File: src/rtl/seq_control_unit_if.sv
// ============================================================================
// Module   : seq_control_unit_if
// Brief    : Handshake and datapath-control bundle for seq_control_unit.
// Revision : 1.0
// ============================================================================
`default_nettype none

interface seq_control_unit_if #(
    parameter int NUM_REGS   = 8,
    parameter int REG_ADDR_W = 3
);
    logic                      run;
    logic [3+2*REG_ADDR_W-1:0] instruction;
    logic                      alu_zero;
    logic                      busy;
    logic                      done;
    logic                      illegal;
    logic                      ir_load;
    logic [NUM_REGS-1:0]       reg_write_en;
    logic [1:0]                bus_src;
    logic [REG_ADDR_W-1:0]     bus_reg_sel;
    logic                      a_load;
    logic                      g_load;
    logic [1:0]                alu_op;

    modport master (
        output run, instruction, alu_zero,
        input  busy, done, illegal, ir_load, reg_write_en,
               bus_src, bus_reg_sel, a_load, g_load, alu_op
    );

    modport slave (
        input  run, instruction, alu_zero,
        output busy, done, illegal, ir_load, reg_write_en,
               bus_src, bus_reg_sel, a_load, g_load, alu_op
    );
endinterface

`default_nettype wire

File: src/rtl/seq_control_unit.sv
// ============================================================================
// Module   : seq_control_unit
// Brief    : Multi-cycle instruction sequencer for the didactic datapath.
// Revision : 1.0
// ============================================================================
`default_nettype none

module seq_control_unit #(
    parameter int NUM_REGS   = 8,
    parameter int REG_ADDR_W = 3
) (
    input  wire logic         clock,
    input  wire logic         reset,
    seq_control_unit_if.slave ctrl
);
    localparam int                  c_IW       = 3 + 2*REG_ADDR_W;
    localparam logic [REG_ADDR_W:0] c_NREGS    = (REG_ADDR_W+1)'(NUM_REGS);
    localparam logic [2:0]          c_OP_MOV   = 3'd0;
    localparam logic [2:0]          c_OP_MOVI  = 3'd1;
    localparam logic [2:0]          c_OP_ADD   = 3'd2;
    localparam logic [2:0]          c_OP_SUB   = 3'd3;
    localparam logic [2:0]          c_OP_AND   = 3'd4;
    localparam logic [2:0]          c_OP_XOR   = 3'd5;
    localparam logic [2:0]          c_OP_MVNZ  = 3'd6;
    localparam logic [2:0]          c_OP_RSV   = 3'd7;

    typedef enum logic [1:0] {
        S_IDLE = 2'd0,
        S_T1   = 2'd1,
        S_T2   = 2'd2,
        S_T3   = 2'd3
    } state_t;

    state_t            r_state;
    logic [c_IW-1:0]   r_ir;

    logic [2:0]            w_op;
    logic [REG_ADDR_W-1:0] w_rx;
    logic [REG_ADDR_W-1:0] w_ry;
    logic                  w_bad;
    logic                  w_single;
    logic                  w_final;
    logic                  w_ir_load;

    assign w_op = r_ir[c_IW-1 -: 3];
    assign w_rx = r_ir[2*REG_ADDR_W-1 -: REG_ADDR_W];
    assign w_ry = r_ir[REG_ADDR_W-1:0];

    // Bad operands collapse any opcode to a single reporting cycle.
    assign w_bad     = (w_op == c_OP_RSV) || ({1'b0, w_rx} >= c_NREGS) ||
                       ({1'b0, w_ry} >= c_NREGS);
    assign w_single  = w_bad || (w_op == c_OP_MOV) || (w_op == c_OP_MOVI) ||
                       (w_op == c_OP_MVNZ);
    assign w_final   = ((r_state == S_T1) && w_single) || (r_state == S_T3);
    assign w_ir_load = ctrl.run && !reset && ((r_state == S_IDLE) || w_final);

    always_ff @(posedge clock) begin
        if (reset) begin
            r_state <= S_IDLE;
            r_ir    <= '0;
        end else if (w_ir_load) begin
            r_state <= S_T1;
            r_ir    <= ctrl.instruction;
        end else begin
            case (r_state)
                S_IDLE:  r_state <= S_IDLE;
                S_T1:    r_state <= w_single ? S_IDLE : S_T2;
                S_T2:    r_state <= S_T3;
                default: r_state <= S_IDLE;
            endcase
        end
    end

    logic                  w_we;
    logic [NUM_REGS-1:0]   w_we_vec;
    logic [1:0]            w_src;
    logic [REG_ADDR_W-1:0] w_sel;
    logic                  w_a_load;
    logic                  w_g_load;
    logic [1:0]            w_alu_op;

    always_comb begin
        w_we     = 1'b0;
        w_src    = 2'b00;
        w_sel    = '0;
        w_a_load = 1'b0;
        w_g_load = 1'b0;
        w_alu_op = 2'b00;
        case (r_state)
            S_T1: begin
                if (!w_bad) begin
                    case (w_op)
                        c_OP_MOV: begin
                            w_we  = 1'b1;
                            w_sel = w_ry;
                        end
                        c_OP_MOVI: begin
                            w_we  = 1'b1;
                            w_src = 2'b01;
                        end
                        c_OP_MVNZ: begin
                            w_we  = !ctrl.alu_zero;
                            w_sel = w_ry;
                        end
                        default: begin
                            w_sel    = w_rx;
                            w_a_load = 1'b1;
                        end
                    endcase
                end
            end
            S_T2: begin
                w_sel    = w_ry;
                w_g_load = 1'b1;
                case (w_op)
                    c_OP_SUB: w_alu_op = 2'b01;
                    c_OP_AND: w_alu_op = 2'b10;
                    c_OP_XOR: w_alu_op = 2'b11;
                    default:  w_alu_op = 2'b00;
                endcase
            end
            S_T3: begin
                w_src = 2'b10;
                w_we  = 1'b1;
            end
            default: ;
        endcase
    end

    always_comb begin
        w_we_vec = '0;
        for (int i = 0; i < NUM_REGS; i++) begin
            w_we_vec[i] = w_we && (w_rx == REG_ADDR_W'(i));
        end
    end

    assign ctrl.busy         = (r_state != S_IDLE);
    assign ctrl.done         = w_final;
    assign ctrl.illegal      = (r_state == S_T1) && w_bad;
    assign ctrl.ir_load      = w_ir_load;
    assign ctrl.reg_write_en = w_we_vec;
    assign ctrl.bus_src      = w_src;
    assign ctrl.bus_reg_sel  = w_sel;
    assign ctrl.a_load       = w_a_load;
    assign ctrl.g_load       = w_g_load;
    assign ctrl.alu_op       = w_alu_op;
endmodule

`default_nettype wire

File: src/flat_wrapper.sv
// flat-port wrapper written by rule: the top's interface ports become plain ports
module seq_control_unit_flat 
#(
    parameter int NUM_REGS   = 8,
    parameter int REG_ADDR_W = 3
)
  (clock, reset, ctrl_run, ctrl_instruction, ctrl_alu_zero, ctrl_busy, ctrl_done, ctrl_illegal, ctrl_ir_load, ctrl_reg_write_en, ctrl_bus_src, ctrl_bus_reg_sel, ctrl_a_load, ctrl_g_load, ctrl_alu_op);
  seq_control_unit_if #(.NUM_REGS(NUM_REGS), .REG_ADDR_W(REG_ADDR_W)) ctrl_i ();
  input  wire logic clock;
  input  wire logic reset;
  input wire logic [$bits(ctrl_i.run)-1:0] ctrl_run;
  input wire logic [$bits(ctrl_i.instruction)-1:0] ctrl_instruction;
  input wire logic [$bits(ctrl_i.alu_zero)-1:0] ctrl_alu_zero;
  output wire logic [$bits(ctrl_i.busy)-1:0] ctrl_busy;
  output wire logic [$bits(ctrl_i.done)-1:0] ctrl_done;
  output wire logic [$bits(ctrl_i.illegal)-1:0] ctrl_illegal;
  output wire logic [$bits(ctrl_i.ir_load)-1:0] ctrl_ir_load;
  output wire logic [$bits(ctrl_i.reg_write_en)-1:0] ctrl_reg_write_en;
  output wire logic [$bits(ctrl_i.bus_src)-1:0] ctrl_bus_src;
  output wire logic [$bits(ctrl_i.bus_reg_sel)-1:0] ctrl_bus_reg_sel;
  output wire logic [$bits(ctrl_i.a_load)-1:0] ctrl_a_load;
  output wire logic [$bits(ctrl_i.g_load)-1:0] ctrl_g_load;
  output wire logic [$bits(ctrl_i.alu_op)-1:0] ctrl_alu_op;
  assign ctrl_i.run = ctrl_run;
  assign ctrl_i.instruction = ctrl_instruction;
  assign ctrl_i.alu_zero = ctrl_alu_zero;
  assign ctrl_busy = ctrl_i.busy;
  assign ctrl_done = ctrl_i.done;
  assign ctrl_illegal = ctrl_i.illegal;
  assign ctrl_ir_load = ctrl_i.ir_load;
  assign ctrl_reg_write_en = ctrl_i.reg_write_en;
  assign ctrl_bus_src = ctrl_i.bus_src;
  assign ctrl_bus_reg_sel = ctrl_i.bus_reg_sel;
  assign ctrl_a_load = ctrl_i.a_load;
  assign ctrl_g_load = ctrl_i.g_load;
  assign ctrl_alu_op = ctrl_i.alu_op;
  seq_control_unit #(.NUM_REGS(NUM_REGS), .REG_ADDR_W(REG_ADDR_W)) u_core (.clock(clock), .reset(reset), .ctrl(ctrl_i));
endmodule
File: config.mk
export PLATFORM = asap7
export DESIGN_NAME = seq_control_unit_flat
export DESIGN_NICKNAME = d
export VERILOG_FILES = /design/src/rtl/seq_control_unit_if.sv /design/src/rtl/seq_control_unit.sv /design/src/flat_wrapper.sv
export SDC_FILE = /design/constraint.sdc
export NUM_CORES = 1
export LEC_CHECK = 0
export ABC_AREA = 1
export BUFFER_PORTS_ARGS = -buffer_cell BUFx2_ASAP7_75t_R
export CAP_MARGIN = 25
export CORE_ASPECT_RATIO = 0.9
export CORE_UTILIZATION = 50
export CORNER = BC
export CTS_CLUSTER_DIAMETER = 20
export DETAILED_ROUTE_END_ITERATION = 12
export PLACE_DENSITY = 0.85
export SLEW_MARGIN = 5
export SYNTH_ARGS = -nofsm -noshare
export SYNTH_HDL_FRONTEND = slang
export SYNTH_SLANG_ARGS = --single-unit
File: constraint.sdc
# times in ps, capacitances in fF
create_clock -name clock -period 240 [get_ports clock]
set_clock_uncertainty 15 [all_clocks]
set_input_delay 12 -clock clock [delete_from_list [all_inputs] [get_ports clock]]
set_output_delay 12 -clock clock [all_outputs]
set_load 2 [all_outputs]
==> out/metrics.yaml, run 1 <==
setup_path:
  regToRegEndpoint: "u_core.r_ir[4]"
  cp-end-kind: "output pin"
  critPathArrivalTime_ps: 201
  crit_path_max_fanout: 8
  r2r_cells: 5
  rrSetupSlack_ps: 46
  crit_type: "reg2out"
  start_kind: "register"
  r2r_start: "u_core.r_ir[8]"
  critPathRequiredTime_ps: 213
synthesis:
  synth_commonest_cells: "NOR2x1, OAI21x1, DFFHQNx1"
  yosysWarnings: 1
  synth_top_cell_by_area: "DFFHQNx1"
  avgSynthCellArea_sq_um: 0.129
  ys_dominant_reg_cell: "DFFHQNx1"
  async_flop_share_pct: 0
  synth-seq-cells: 11
  synth_nets: 122
  synth_seq_area_share_pct: 22.8
  yosysUniqueCellTypes: 24
  synth_top_cell_area_share_pct: 22.8
  synth.area.top_cells: "DFFHQNx1, OAI21x1, NAND3x1"
  synth_cells: 109
  syn-cell-area_sq_um: 14.1
sta:
  finalSetupViolations: 0
  slew_violations: 0
  tightest_slew_ps: 76.6
  hold_violations: 0
  setup-tns-final_ps: 0
  period_share_pct: 94.9
  clock.fmax_ghz: 4.39
  slew_headroom_pct: 76.1
  finalCriticalPeriod_ps: 228
  grt_setup_unrepaired: "false"
worst_hold_path:
  holdPathEnd: "u_core.r_state[1]"
  holdPathStages: 3
  min_from: "reset"
  min_path_type: "in2reg"
power:
  leakage_nw: 10.8
  ir_drop_mv: 4.52
  power_density_nw_per_um2: 11800
cells_and_area:
  seqCellArea_sq_um: 3.21
  final_area_sq_um: 18.7
  final.fill_count: 139
  multi_input_area_sq_um: 9.49
  layout-drive-gt1-share_pct: 48.1
  diodes: 0
  syn_to_final_growth_pct: 32.6
  final_nets: 174
floorplan:
  start_util_pct: 52.1
  rows: 18
  ios: 34
  core_area_sq_um: 27.0
  die_h_um: 7.03
  die_x_um: 7.59
  fp.dieArea_sq_um: 53.4
clocking:
  insertion_delay_ps: 30
  cts.repair.resized: 0
  cts_tree: "built"
  cts_sinks: 11
  cts_buffers: 3
  clk_path_buf_depth: 2
  cts_hold_buf: 20
  cts_setup_buffers: 0
  htree_levels: 1
  clkTransAtPathRegs_ps: 16
  root_buffer: "BUFx2"
placed_design:
  dp.final_hpwl_um: 192
  globalplace.congestion: 0.471
  portBuffers: 33
  place_area_sq_um: 16.9
routing:
  drtIter0Drc: 29
  wl_m3_um: 103
  routed_wl_um: 229
  drt-pass1-iter-count: 3
  ant_nets: 0
  vias_per_cell: 5.10
  route.m4.wl_um: 20
  drc: 0
  m2_length_um: 95
  num_vias: 999
  wl_per_cell_um: 1.17
global_routing:
  grt_overflow: 0
  grt_max_degree: 13
  grt_pass1_wl_um: 405
  grt_pass1_vias: 983
  gr-usage-all-layers_pct: 5.70
status:
  status: "finished clean"
flow_run:
  drv_cap: 0
## critical path: stages (launching register included)
cell	delay [ps]
DFFHQNx1	61
NOR2x1	18
AND2x2	18
OAI21x1	36
NOR3x1	16
BUFx2	19
## worst max path at each step
stage,slack (ps),startpoint,to,depth (start not counted)
floorplan,65,u_core.r_state[1],u_core.r_ir[0],6
global placement,46,u_core.r_ir[8],u_core.r_ir[8],5
detailed placement,44,u_core.r_state[0],u_core.r_ir[8],6
CTS,11,u_core.r_ir[7],ctrl_reg_write_en[4],5
global route,2,u_core.r_ir[7],ctrl_reg_write_en[4],5
finish,12,u_core.r_ir[7],ctrl_reg_write_en[4],5
## cells in the final DEF (no fill, tap or decap)
| cell | instances |
|---|---|
| BUFx3 | 1 |
| NAND2x2 | 9 |
| INVx4 | 2 |
| NOR3x1 | 8 |
| XOR2x1 | 1 |
| NAND2x1 | 9 |
| AND2x2 | 2 |
| AOI21x1 | 2 |
| INVx3 | 1 |
| NOR2x2 | 2 |
| OA21x2 | 1 |
| INVx1 | 7 |
| OAI21x1 | 15 |
| NAND3x1 | 9 |
| AO21x1 | 1 |
| BUFx2 | 57 |
| NOR2x1 | 15 |
| XNOR2x1 | 1 |
| INVx2 | 2 |
| DFFHQNx1 | 11 |
| AND4x1 | 1 |
| AND3x1 | 3 |
## through the flow
stage,setup slack (ps),total power [W],instances,hold WS (ps),utilization (%)
5_1_grt,2.04,0.000228,196,0.615,69.0
6_report,12.1,0.000221,196,0.765,69.0
2_1_floorplan,64.8,0.000159,109,2.54,-
4_1_cts,11.2,0.000222,196,0.412,69.0
3_3_place_gp,45.8,0.000170,172,16.0,62.6
3_5_place_dp,43.8,0.000171,172,16.6,62.6
## state kept, by name (all words and copies together) (netlist names)
| name | cells |
|---|---|
| u_core.r_ir | 9 |
| u_core.r_state | 2 |
## routing by layer
layer | vias to the layer above | part of all wire, % | GRT usage [%]
M1 | 447 | - | -
M2 | 495 | 41 | 12.4
M3 | 43 | 45 | 10.8
M4 | 14 | 8.7 | 2.52
M5 | 0 | 3.9 | 2.30
M6 | 0 | 0 | 0
M7 | - | 0 | 0
## cells by family after synthesis
| kind of cell | count (synthesis) | share of synthesized area, % |
|---|---|---|
| xor+xnor | 2 | 2.49 |
| simple gates | 58 | 49.5 |
| buf+inv | 19 | 9.74 |
| flops | 11 | 22.8 |
| compound gates | 19 | 15.4 |
## layout make-up
| cell class | count | area share, % |
|---|---|---|
| clock buffer | 4 | 1.56 |
| multi-input combinational | 79 | 50.9 |
| inverter | 12 | 3.59 |
| tap | 36 | 5.62 |
| sequential | 11 | 17.2 |
| timing repair buffer | 54 | 21.2 |
## where the power goes
group	switching, W	internal [W]	total, W
sequential	0.0000118	0.0000778	0.0000896
clock	0.0000238	0.0000221	0.0000459
combinational	0.0000516	0.0000335	0.0000851
total	0.0000872	0.000133	0.000221
Note: power is estimated with default switching activity, not from simulation.
==> run 2: changes to the inputs <==
==> constraint.sdc (replaced) <==
# times in ps, capacitances in fF
create_clock -name clock -period 280 [get_ports clock]
set_clock_uncertainty 15 [all_clocks]
set_input_delay 14 -clock clock [delete_from_list [all_inputs] [get_ports clock]]
set_output_delay 14 -clock clock [all_outputs]
set_load 2 [all_outputs]
==> out/metrics.yaml, run 2 (synthesis gave the netlist of run 1 again) <==
placed_design:
  dp.final_hpwl_um: 198  # +3.0%
  portBuffers: 33  # unchanged
  globalplace.congestion: 0.476  # +0.89%
sta:
  hold_violations: 0  # unchanged
  slew_violations: 0  # unchanged
  finalSetupViolations: 0  # unchanged
  tightest_slew_ps: 76.9  # +0.297 ps
  clock.fmax_ghz: 4.32
  grt_setup_unrepaired: "false"
  finalCriticalPeriod_ps: 232
  slew_headroom_pct: 76.0  # -0.093 points
  period_share_pct: 82.7
  setup-tns-final_ps: 0  # unchanged
floorplan:
  ios: 34  # unchanged
  die_h_um: 7.03  # unchanged
  fp.dieArea_sq_um: 53.4  # unchanged
  die_x_um: 7.59  # unchanged
  start_util_pct: 52.1  # unchanged
  rows: 18  # unchanged
  core_area_sq_um: 27.0  # unchanged
clocking:
  clk_path_buf_depth: 2  # unchanged
  root_buffer: "BUFx2"
  cts_tree: "built"
  cts_buffers: 3  # unchanged
  cts.repair.resized: 0  # unchanged
  htree_levels: 1  # unchanged
  cts_sinks: 11  # unchanged
  clkTransAtPathRegs_ps: 16  # about the same
  insertion_delay_ps: 30  # about the same
cells_and_area:
  reg.largest.list: "u_core.r_ir (9), u_core.r_state (2)"
  syn_to_final_growth_pct: 32.1
  largest-register: "u_core.r_ir"
  diodes: 0  # unchanged
  largest_reg_flops: 9  # unchanged
  layout-drive-gt1-share_pct: 47.8  # -0.33 points
  layout_common_cells: "BUFx2, NOR2x1, OAI21x1"
  fin_util_pct: 68.8  # -0.27 points
  seqCellArea_sq_um: 3.21  # unchanged
  multi_input_area_sq_um: 9.49  # unchanged
  final_nets: 173  # -0.57%
  final_common_cell: "BUFx2"
  final.fill_count: 149  # +7.2%
worst_hold_path:
  min_path_type: "in2reg"
global_routing:
  grt_pass1_vias: 1038  # +5.6%
  gr-usage-all-layers_pct: 5.93  # +0.23 points
  grt_pass1_wl_um: 418  # +3.2%
  grt_max_degree: 13  # unchanged
  grt_overflow: 0  # unchanged
routing:
  vias_per_cell: 5.18  # +1.7%
  num_vias: 1011  # +1.2%
  routed_wl_um: 240  # +4.8%
  drc: 0  # unchanged
  ant_nets: 0  # unchanged
  drtIter0Drc: 22  # -24%
  wl_per_cell_um: 1.23  # +5.3%
  drt-pass1-iter-count: 3  # unchanged
power:
  leakage_nw: 10.8  # -0.40%
  ir_drop_mv: 4.03  # -11%
  power_density_nw_per_um2: 10200  # -14%
flow_run:
  drv_cap: 0  # unchanged
status:
  status: "finished clean"
setup_path:
  crit_type: "reg2out"
  critPathArrivalTime_ps: 203  # +2 ps
  cp-end-kind: "output pin"
  critPathRequiredTime_ps: 251  # +38 ps
  crit_path_max_fanout: 8  # unchanged
  start_kind: "register"
==> run 2: cell count changes in the layout (fill, tap and decap cells not counted), sizes merged <==
cell  previous run  this run
BUF             58        57
==> run 2: final cells by class <==
class,count,share of cell area [%]
repair buffers,53,20.9
well taps,36,5.65
multi-input cells,79,51.1
flip-flops and latches,11,17.3
inverters,12,3.61
clock buffers,4,1.57
==> run 2: per-stage QoR <==
step	std cells	hold slack, ps	instance area [sq um]	power [W]	setup slack (ps)
2_1_floorplan	109	4.54	14.1	0.000137	105
3_3_place_gp	172	17.9	16.9	0.000146	76.9
3_5_place_dp	172	18.3	16.9	0.000147	74.9
4_1_cts	195	0.0434	18.6	0.000190	48.0
5_1_grt	195	0.393	18.6	0.000195	40.4
6_report	195	0.342	18.6	0.000189	48.4
==> run 2: worst max-delay path, cell delays in order, from the launching register on <==
cell	delay, ps
DFFHQNx1	59
XOR2x1	31
AOI21x1	38
NAND2x1	18
INVx1	9
BUFx2	15
==> run 2: what timing repair did <==
action                                 CTS  global route
hold buffers                            19             0
endpoints found under the hold margin   11             0
setup buffers                            0             0
==> run 2: worst paths after layout <==
kind,from,to,slack (ps),depth (start not counted)
max,u_core.r_ir[8],ctrl_ir_load,48,5
min,reset,u_core.r_state[0],0.3,3
max reg2reg,u_core.r_ir[8],u_core.r_ir[4],77,5
min reg2reg,u_core.r_ir[6],u_core.r_ir[6],37,3
==> run 2: where the power goes <==
group          switching [W]  internal [W]  leakage [nW]
combinational      0.0000446     0.0000286          8.83
sequential         0.0000102     0.0000667          1.78
clock              0.0000204     0.0000190         0.174
==> run 2: metal layers <==
layer	global-route usage, %	part of all wire, %	vias to the layer above	wire, um
M3	12.3	50	42	120
M2	11.7	38	510	90
M6	0	0	0	0
M4	2.83	8.8	13	21
M5	2.14	2.9	0	7
M1	-	-	446	-
M7	0	0	-	0
